`config.mk`:
```
export PLATFORM = asap7
export DESIGN_NAME = serial_add_controller
export DESIGN_NICKNAME = d
export VERILOG_FILES = /design/src/rtl/serial_add_controller_pkg.sv /design/src/rtl/serial_add_controller_adder.sv /design/src/rtl/serial_add_controller.sv
export SDC_FILE = /design/constraint.sdc
export NUM_CORES = 1
export LEC_CHECK = 0
export BUFFER_PORTS_ARGS = -buffer_cell BUFx2_ASAP7_75t_R
export CORE_ASPECT_RATIO = 0.8
export CORE_MARGIN = 0.75
export CORE_UTILIZATION = 57
export CORNER = BC
export DETAILED_ROUTE_END_ITERATION = 10
export PLACE_DENSITY = 0.81
export SLEW_MARGIN = 10
export SYNTH_ARGS = -nofsm -noshare
export SYNTH_HDL_FRONTEND = slang
export SYNTH_HIERARCHICAL = 1
export SYNTH_MINIMUM_KEEP_SIZE = 0
export SYNTH_SLANG_ARGS = --single-unit
```
`constraint.sdc`:
```
# times in ps, capacitances in fF
create_clock -name clk_i -period 210 [get_ports clk_i]
set_input_delay 42 -clock clk_i [delete_from_list [all_inputs] [get_ports clk_i]]
set_output_delay 42 -clock clk_i [all_outputs]
set_load 5 [all_outputs]
```
`src/rtl/serial_add_controller_pkg.sv`:
```
// -----------------------------------------------------------------------------
// serial_add_controller_pkg
// Shared ALU package for the bit-serial add/subtract controller.
// Contents:
//   DEFAULT_WIDTH : default operand/result width in bits
//   sac_state_t   : controller FSM state encoding (IDLE, RUN, DONE)
// -----------------------------------------------------------------------------
package serial_add_controller_pkg;

   localparam int DEFAULT_WIDTH = 8;

   typedef enum logic [1:0] {
      ST_IDLE = 2'd0,
      ST_RUN  = 2'd1,
      ST_DONE = 2'd2
   } sac_state_t;

endpackage : serial_add_controller_pkg

```
`src/rtl/serial_add_controller_adder.sv`:
```
// -----------------------------------------------------------------------------
// Single-bit adder cells used by the serial add controller.
//
// half_adder
//   a, b    : input  1  addend bits
//   sum     : output 1  a ^ b
//   carry   : output 1  a & b
//
// one_bit_full_adder
//   a, b    : input  1  addend bits
//   cin     : input  1  carry in
//   sum     : output 1  a ^ b ^ cin
//   cout    : output 1  carry out
//   Built from two half adders; the two half-adder carries can never both be
//   high, so an OR is enough to merge them.
// -----------------------------------------------------------------------------
module half_adder (
   input  logic a,
   input  logic b,
   output logic sum,
   output logic carry
);

   assign sum   = a ^ b;
   assign carry = a & b;

endmodule : half_adder

module one_bit_full_adder (
   input  logic a,
   input  logic b,
   input  logic cin,
   output logic sum,
   output logic cout
);

   logic s0;
   logic c0;
   logic c1;

   half_adder u_ha0 (
      .a     (a),
      .b     (b),
      .sum   (s0),
      .carry (c0)
   );

   half_adder u_ha1 (
      .a     (s0),
      .b     (cin),
      .sum   (sum),
      .carry (c1)
   );

   assign cout = c0 | c1;

endmodule : one_bit_full_adder

```
`src/rtl/serial_add_controller.sv`:
```
// -----------------------------------------------------------------------------
// serial_add_controller
// Bit-serial adder/subtractor: one result bit per clock through a single
// shared full adder, LSB first. An operation takes WIDTH cycles in RUN plus
// one DONE cycle; with start_i held high a new operation is accepted every
// WIDTH+2 cycles.
//
// Parameters
//   WIDTH      : operand/result width in bits (2..32)
// Ports
//   clk_i      : input  1      clock, rising edge
//   rst_i      : input  1      asynchronous active-high reset
//   start_i    : input  1      start request, sampled only in IDLE
//   sub_i      : input  1      0 = A+B, 1 = A-B (sampled with start_i)
//   op_a_i     : input  WIDTH  operand A (sampled with start_i)
//   op_b_i     : input  WIDTH  operand B (sampled with start_i)
//   busy_o     : output 1      operation in progress (RUN or DONE)
//   done_o     : output 1      one-cycle pulse, result and flags valid
//   result_o   : output WIDTH  sum/difference, held until next completion
//   carry_o    : output 1      final carry out (subtract: 1 = no borrow)
//   overflow_o : output 1      signed overflow
//   zero_o     : output 1      result_o == 0
// -----------------------------------------------------------------------------
module serial_add_controller #(
   parameter int WIDTH = serial_add_controller_pkg::DEFAULT_WIDTH
) (
   input  logic             clk_i,
   input  logic             rst_i,
   input  logic             start_i,
   input  logic             sub_i,
   input  logic [WIDTH-1:0] op_a_i,
   input  logic [WIDTH-1:0] op_b_i,
   output logic             busy_o,
   output logic             done_o,
   output logic [WIDTH-1:0] result_o,
   output logic             carry_o,
   output logic             overflow_o,
   output logic             zero_o
);

   import serial_add_controller_pkg::*;

   localparam int CNT_W = (WIDTH > 1) ? $clog2(WIDTH) : 1;
   localparam logic [CNT_W-1:0] LAST_BIT = CNT_W'(WIDTH - 1);

   sac_state_t       state_reg;
   sac_state_t       state_next;

   logic [WIDTH-1:0] a_sh_reg;
   logic [WIDTH-1:0] b_sh_reg;
   logic             c_reg;
   logic [CNT_W-1:0] cnt_reg;
   // Holds the WIDTH-1 sum bits produced so far; the final bit comes
   // straight from the adder on the last step, so result_o is untouched
   // until the whole word is ready.
   logic [WIDTH-2:0] psum_reg;

   logic [WIDTH-1:0] result_reg;
   logic             carry_reg;
   logic             overflow_reg;
   logic             zero_reg;

   logic             fa_sum;
   logic             fa_cout;
   logic [WIDTH-1:0] sum_word;
   logic             last_step;

   // The one and only adder cell; every bit position goes through it.
   one_bit_full_adder u_fa (
      .a    (a_sh_reg[0]),
      .b    (b_sh_reg[0]),
      .cin  (c_reg),
      .sum  (fa_sum),
      .cout (fa_cout)
   );

   // New sum bit enters at the MSB, so after WIDTH shifts bit 0 is the LSB.
   assign sum_word  = {fa_sum, psum_reg};
   assign last_step = (cnt_reg == LAST_BIT);

   // FSM state register
   always_ff @(posedge clk_i or posedge rst_i) begin
      if (rst_i) begin
         state_reg <= ST_IDLE;
      end else begin
         state_reg <= state_next;
      end
   end

   // FSM next state and status outputs
   always_comb begin
      state_next = state_reg;
      busy_o     = 1'b0;
      done_o     = 1'b0;
      case (state_reg)
         ST_IDLE: begin
            if (start_i) begin
               state_next = ST_RUN;
            end
         end
         ST_RUN: begin
            busy_o = 1'b1;
            if (last_step) begin
               state_next = ST_DONE;
            end
         end
         ST_DONE: begin
            busy_o     = 1'b1;
            done_o     = 1'b1;
            state_next = ST_IDLE;
         end
         default: begin
            state_next = ST_IDLE;
         end
      endcase
   end

   // Datapath
   always_ff @(posedge clk_i or posedge rst_i) begin
      if (rst_i) begin
         a_sh_reg     <= '0;
         b_sh_reg     <= '0;
         c_reg        <= 1'b0;
         cnt_reg      <= '0;
         psum_reg     <= '0;
         result_reg   <= '0;
         carry_reg    <= 1'b0;
         overflow_reg <= 1'b0;
         zero_reg     <= 1'b1;
      end else begin
         case (state_reg)
            ST_IDLE: begin
               if (start_i) begin
                  // Subtraction is A + ~B + 1: invert B and seed the carry.
                  a_sh_reg <= op_a_i;
                  b_sh_reg <= sub_i ? ~op_b_i : op_b_i;
                  c_reg    <= sub_i;
                  cnt_reg  <= '0;
               end
            end
            ST_RUN: begin
               a_sh_reg <= a_sh_reg >> 1;
               b_sh_reg <= b_sh_reg >> 1;
               c_reg    <= fa_cout;
               cnt_reg  <= cnt_reg + CNT_W'(1);
               psum_reg <= sum_word[WIDTH-1:1];
               if (last_step) begin
                  // On the MSB step c_reg is the carry into the MSB.
                  result_reg   <= sum_word;
                  carry_reg    <= fa_cout;
                  overflow_reg <= c_reg ^ fa_cout;
                  zero_reg     <= (sum_word == '0);
               end
            end
            default: begin
            end
         endcase
      end
   end

   assign result_o   = result_reg;
   assign carry_o    = carry_reg;
   assign overflow_o = overflow_reg;
   assign zero_o     = zero_reg;

endmodule : serial_add_controller
```
==> out/qor.csv, run 1 <==
metric,value,unit
clk_latency,39,ps
path_delay_family,flip-flops,
startpoint_type,register,
end_kind,output pin,
finalPower,1.34,mW
synth-seq-area-share,50.0,%
routed_wl,498,um
ff_latch_area,15.2,um2
cts_hold_buf,0,
fmax,4940,MHz
fp.dieH,8.03,um
clockRootBuffer,BUFx2,
reg2reg_depth,6,
synth_top_area_share,50.0,%
final_util,72.9,%
path_clk_slew,27,ps
cp_max_fo,3,
r2r_start,state_reg[0],
coreArea,50.3,um2
ant_nets,0,
dpl_cell_area,35.3,um2
area_growth,20.9,%
crit_slowest_cell,DFFASRHQNx1,
stdcell_count,330,
arrival,160,ps
m4_usage,3.05,%
outcome,"complete, no violations",
dr.pass1.iters,4,
crit_chain,"BUFx6f, AND2x2, OR2x2, BUFx3",
n_fill_cell,265,
critPathLaunch,state_reg[1],
ios,33,
hold_slack,16.5,ps
reg2reg_to,b_sh_reg[4],
crit_path_end,busy_o,
hold_violations,0,
placed_cells,315,
slew_headroom,69.6,%
rows,23,
cts_tree,built,
grt_max_degree,24,
cts_buffer_depth,2,
m3_usage,14.9,%
crit_cells,4,
finalCriticalPeriod,202,ps
ff2ff_setup_slack,8,ps
ir_drop,11.8,mV
post_drt_via_cell_ratio,6.15,
post-route-period-util,96.4,%
multi_input_area,12.3,um2
m2_usage,22.1,%
grt_pass1_vias,1923,
finalMaxSlewViolations,0,
power.leakage,18.6,nW
critical_path_required,168,ps
tns,0,ps
pre_cts_ws,24.1,ps
cap_violations,0,
synth_cells,204,
drive_above_1_share,38.0,%
antenna_cells,0,
avgSynthCellArea,0.149,um2
numPortBuffers,32,
grt_pass1_wl,852,um
grt_busiest_layer,M2,
fp.dieW,9.66,um
yosysWarnings,35,
grtUsageTotal,8.61,%
finalSetupViolCount,0,
die_area,77.5,um2
grt-ovfl-total,0,
critPathKind,reg -> out,
yosys.area.top_type,DFFASRHQNx1,
cts_max_level,2,
wire_per_inst,1.51,um
ys_seq_elements,40,
power_density,36600,mW/mm2
gp_congestion,0.559,
cts.sinks,40,
dp_hpwl,356,um
rsz0062_at_grt,no,
ys_types,28,
drt_iter0_markers,37,
hold_path_class,in -> async,
vias,2030,
initial_core_util,60.3,%
fin_ws,7.56,ps
fin_area,36.7,um2
yosys-top-cells-area,"DFFASRHQNx1 (50%), OA21x2 (6.4%), AND3x1 (5.2%), AO21x1 (4.6%), INVx1 (4.3%)",
skew,3.44,ps
synth_area,30.3,um2
path_buf_inv,2,
cts_made_buffers,5,
final_nets,304,
worst_pin_slew,97.2,ps
route.detailed.drc,0,
slowest_delay,54,ps
[placed cells by master (no fill, tap or decap), types with 3 or more instances in the layout]
master / instances
NAND2x1: 9
DFFASRHQNx1: 40
TIEHIx1: 40
NOR2x1: 7
INVx2: 9
AO21x1: 16
BUFx3: 10
OA222x2: 7
BUFx2: 39
AND3x1: 18
AND4x1: 3
INVx1: 28
AND2x2: 6
OA21x2: 19
XNOR2x2: 8
AOI21x1: 6
[cell families (layout without fill, tap and decap cells)]
family / Yosys count / count (layout) / share of synthesized area [%]
xor gates and xnor gates: 11 / 11 / 5.91
DFF: 40 / 40 / 50.0
buffers and inverters: 49 / 90 / 9.42
AOI/OAI and AO/OA: 52 / 52 / 19.0
other: 1 / 40 / 0.144
and+or+nand+nor: 51 / 51 / 15.6
[synth_stat cells]
library cell,n
OR2x2,1
AO22x1,1
AOI21x1,6
AND3x1,18
INVx2,7
TIEHIx1,1
NAND2x1,9
BUFx2,10
OA222x2,7
OR2x6,2
NOR2x1,7
AO21x1,16
AO21x2,1
OR4x1,2
INVx8,1
OA21x2,19
AND2x2,6
BUFx12f,1
OR3x2,1
OAI21x1,1
DFFASRHQNx1,40
XOR2x1,2
XNOR2x2,8
AND4x1,3
AO221x1,1
OR3x1,2
INVx1,30
XOR2x2,1
[repair_timing]
action                     in CTS  in global routing
setup buffers                   3                  3
setup endpoints to repair       1                  1
gates resized for setup         2                  1
hold endpoints to repair        0                  0
pin swaps                       0                  0
cloned                          2                  0
[report_power, final]
| part | switching, mW | internal (mW) |
|---|---|---|
| clock | 0.0885 | 0.0704 |
| combinational | 0.339 | 0.323 |
| sequential | 0.0918 | 0.429 |
| total | 0.519 | 0.822 |
[layout make-up]
type                       count  area share, %
sequential                    40           41.4
multi-input combinational    114           33.5
timing repair buffer          45           9.74
inverter                      38           5.17
tie                           40           4.77
tap                           46           3.66
clock buffer                   7           1.83
[worst min-delay path by stage]
stage	start	end	slack [ps]	cells past startpoint
6_report	rst_i	result_o[4]	16	3
2_1_floorplan	cnt_reg[2]	cnt_reg[2]	41	1
5_1_grt	rst_i	result_o[4]	17	3
3_3_place_gp	psum_reg[0]	psum_reg[0]	44	1
3_5_place_dp	psum_reg[0]	psum_reg[0]	43	1
4_1_cts	rst_i	result_o[4]	19	3
[metal layers]
| layer | share of wire, % | vias up | routed length, um |
|---|---|---|---|
| M1 | - | 784 | - |
| M4 | 10 | 26 | 51 |
| M2 | 40 | 1082 | 198 |
| M3 | 45 | 138 | 226 |
| M7 | 0 | - | 0 |
| M6 | 0 | 0 | 0 |
| M5 | 4.2 | 0 | 21 |
[worst reg2reg max path, stage by stage (launching register included)]
cell         delay [ps]
DFFASRHQNx1          56
INVx2                11
BUFx3                16
BUFx3                18
NAND2x1              47
OA222x2              46
INVx2                 5
No activity file was read; power rests on OpenSTA's default activity.
==> run 2, diff against run 1 <==
--- a/config.mk
+++ b/config.mk
@@ -5,12 +5,14 @@
 export SDC_FILE = /design/constraint.sdc
 export NUM_CORES = 1
 export LEC_CHECK = 0
+export ABC_AREA = 1
 export BUFFER_PORTS_ARGS = -buffer_cell BUFx2_ASAP7_75t_R
 export CORE_ASPECT_RATIO = 0.8
 export CORE_MARGIN = 0.75
-export CORE_UTILIZATION = 57
+export CORE_UTILIZATION = 58
 export CORNER = BC
 export DETAILED_ROUTE_END_ITERATION = 10
+export HOLD_SLACK_MARGIN = 12.0
 export PLACE_DENSITY = 0.81
 export SLEW_MARGIN = 10
 export SYNTH_ARGS = -nofsm -noshare
==> out/qor.csv, run 2 <==
metric,value,unit,change
crit_chain,"INVx2, NOR2x1, OR2x2, BUFx2",,
mostFrequentLayoutCell,OAI21x1,,
crit_slowest_cell,DFFASRHQNx1,,
comb_power_share,56.5,%,+7.2 points
wire_per_inst,1.50,um,-0.87%
ir_drop,10.9,mV,-7.9%
clkPwrFrac,11.8,%,about the same
fp.dieH,8.39,um,+4.6%
cts_tree,built,,
ff_latch_area,15.2,um2,unchanged
p_int,0.967,mW,+18%
cp_max_fo,4,,+1
fin_ws,5.71,ps,-1.85 ps
critical_path_required,168,ps,about the same
final_cell_mix,"OAI21x1 (44), NAND2x1 (40), DFFASRHQNx1 (40), TIEHIx1 (40), BUFx2 (38)",,
critPathLaunch,state_reg[1],,
yosysWarnings,35,,unchanged
grtUsageTotal,9.00,%,+0.39 points
drt_iter0_markers,20,,-46%
r2r_start,state_reg[0],,
routed_wl,552,um,+11%
cts_max_level,2,,unchanged
die_area,84.9,um2,+9.6%
startpoint_type,register,,
clk_latency,39,ps,about the same
critPathKind,reg -> out,,
finalSetupViolCount,0,,unchanged
drive_above_1_share,24.1,%,-14 points
ant_nets,0,,unchanged
slowest_delay,55,ps,about the same
multi_input_area,15.7,um2,+28%
crit_cells,4,,unchanged
cts.sinks,40,,unchanged
ff2ff_setup_slack,16,ps,+8 ps
gp_congestion,0.549,,-1.8%
skew,3.17,ps,-0.268 ps
m3_length,280,um,+24%
arrival,162,ps,+2 ps
coreArea,58.0,um2,+15%
async_reset_ff_share,100,%,unchanged
slew_headroom,66.7,%,-2.9 points
avgSynthCellArea,0.145,um2,-2.2%
ios,33,,unchanged
ys_seq_elements,40,,unchanged
dr.pass1.iters,2,,-2
reg2reg_depth,6,,unchanged
hold_violations,0,,unchanged
rows,25,,+8.7%
crit_path_end,busy_o,,
initial_core_util,59.5,%,-0.85 points
ys_types,24,,-14%
yosys-top-cells-area,"DFFASRHQNx1 (44%), OAI21x1 (15%), NAND2x1 (10%), NOR2x1 (5.6%), INVx1 (4.4%)",,
switching_power,0.829,mW,+60%
route.detailed.drc,0,,unchanged
pwr-share-seq,31.6,%,-7.2 points
p_sw_share,46.2,%,+7.4 points
finalCriticalPeriod,204,ps,+1.85 ps
cts_buffer_depth,2,,unchanged
synth_cells,237,,+16%
vias,2179,,+7.3%
end_kind,output pin,,
fmax,4890,MHz,-0.90%
synthTopCellsByCount,"OAI21x1 (44), DFFASRHQNx1 (40), NAND2x1 (40), INVx1 (35), NOR2x1 (22)",,
worst_pin_slew,107,ps,+9.37 ps
power.leakage,19.0,nW,+2.1%
synth_most_common_cell,OAI21x1,,
path_delay_family,flip-flops,,
cts_made_buffers,5,,unchanged
grt_pass1_vias,2214,,+15%
fp.dieW,10.1,um,+4.8%
synth_ff_type,DFFASRHQNx1,,
finalMaxSlewViolations,0,,unchanged
area_growth,17.9,%,
grt_max_degree,31,,+29%
power_density,44200,mW/mm2,+21%
synth-seq-area-share,44.0,%,-6.0 points
hold_path_class,in -> async,,
post_drt_via_cell_ratio,5.91,,-4.0%
outcome,"complete, no violations",,
clockRootBuffer,BUFx2,,
wl_m4,41,um,-20%
post-route-period-util,97.3,%,+0.88 points
synth_top_area_share,44.0,%,-6.0 points
yosys.area.top_type,DFFASRHQNx1,,
antenna_cells,0,,unchanged
grt_pass1_wl,959,um,+13%
final_util,70.1,%,-2.8 points
fin_area,40.6,um2,+11%
path_buf_inv,2,,unchanged
n_fill_cell,323,,+22%
numPortBuffers,32,,unchanged
highest_layer,M5,,
dpl_cell_area,39.0,um2,+11%
final_nets,338,,+11%
pre_cts_ws,37.9,ps,+13.8 ps
cap_violations,0,,unchanged
grt-ovfl-total,0,,unchanged
reg2reg_to,result_o[1],,
synth_area,34.5,um2,+14%
dp_hpwl,410,um,+15%
drt-m2-wl,210,um,+6.1%
path_clk_slew,28,ps,about the same
run 2: cell types whose count changed in the layout (fill, tap and decap cells not counted), moves of 4 or more:
cell / delta
INVx1: +6
AO21x1: -9
AND3x1: -18
XOR2x2: +7
INVx2: -5
OAI21x1: +43
NAND2x1: +31
OA222x2: -7
OA21x2: -18
XNOR2x2: -6
NOR2x1: +15
AND2x2: -4
run 2: how the worst min path moves through the flow:
stage	to	slack, ps	cells after the start
after detailed placement	b_sh_reg[7]	42	1
after CTS	result_o[6]	14	2
after floorplan	a_sh_reg[7]	39	1
after global placement	b_sh_reg[7]	41	1
final	result_o[6]	14	2
after global routing	result_o[5]	13	2
run 2: per-layer routing:
layer,GRT usage [%],vias up
M4,2.58,25
M6,0,0
M1,-,845
M2,20.2,1209
M3,18.3,100
M7,0,-
M5,2.81,0
run 2: worst register-to-register path, delay by kind of cell, from the launching register on:
kind,cells,stage delay [ps]
buf+inv,3,66
simple gates,1,37
compound gates,2,19
flops,1,59
run 2: area by class of cell:
cell class                 count  area share (%)
inverter                      39            4.49
multi-input combinational    146            38.7
sequential                    40            37.3
tie                           40            4.31
clock buffer                   8            2.48
tap                           50            3.59
timing repair buffer          46            9.15
run 2: repair_timing:
action / CTS / global route
endpoints found under the hold margin: 1 / 0
hold buffers: 1 / 0
setup buffers: 3 / 2
resized for setup: 0 / 3
endpoints found under the setup margin: 1 / 1
run 2: power groups by stage:
stage               clock, mW  combinational (mW)  sequential, mW
detailed placement          0               0.988           0.577
finish                  0.213                1.02           0.568
global route            0.221                1.07           0.576
CTS                     0.214                1.00           0.567
global placement            0               0.972           0.574
floorplan                   0               0.934           0.565
run 2: stage by stage:
| stage | TNS (ps) | total power [mW] | hold slack, ps | cells |
|---|---|---|---|---|
| floorplan | 0 | 1.50 | 39.2 | 276 |
| global placement | 0 | 1.55 | 41.0 | 355 |
| detailed placement | 0 | 1.56 | 41.5 | 355 |
| CTS | 0 | 1.79 | 13.9 | 367 |
| global route | -0.332 | 1.86 | 13.1 | 369 |
| finish | 0 | 1.80 | 13.6 | 369 |
run 2: kinds of logic (layout without fill, tap and decap cells):
| kind of cell | Yosys count | in the layout | share of synthesized area [%] |
|---|---|---|---|
| compound gates | 63 | 63 | 20.9 |
| xor+xnor | 12 | 12 | 5.67 |
| buf+inv | 50 | 93 | 10.3 |
| flops | 40 | 40 | 44.0 |
| other cells | 1 | 40 | 0.127 |
| simple gates | 71 | 71 | 19.0 |
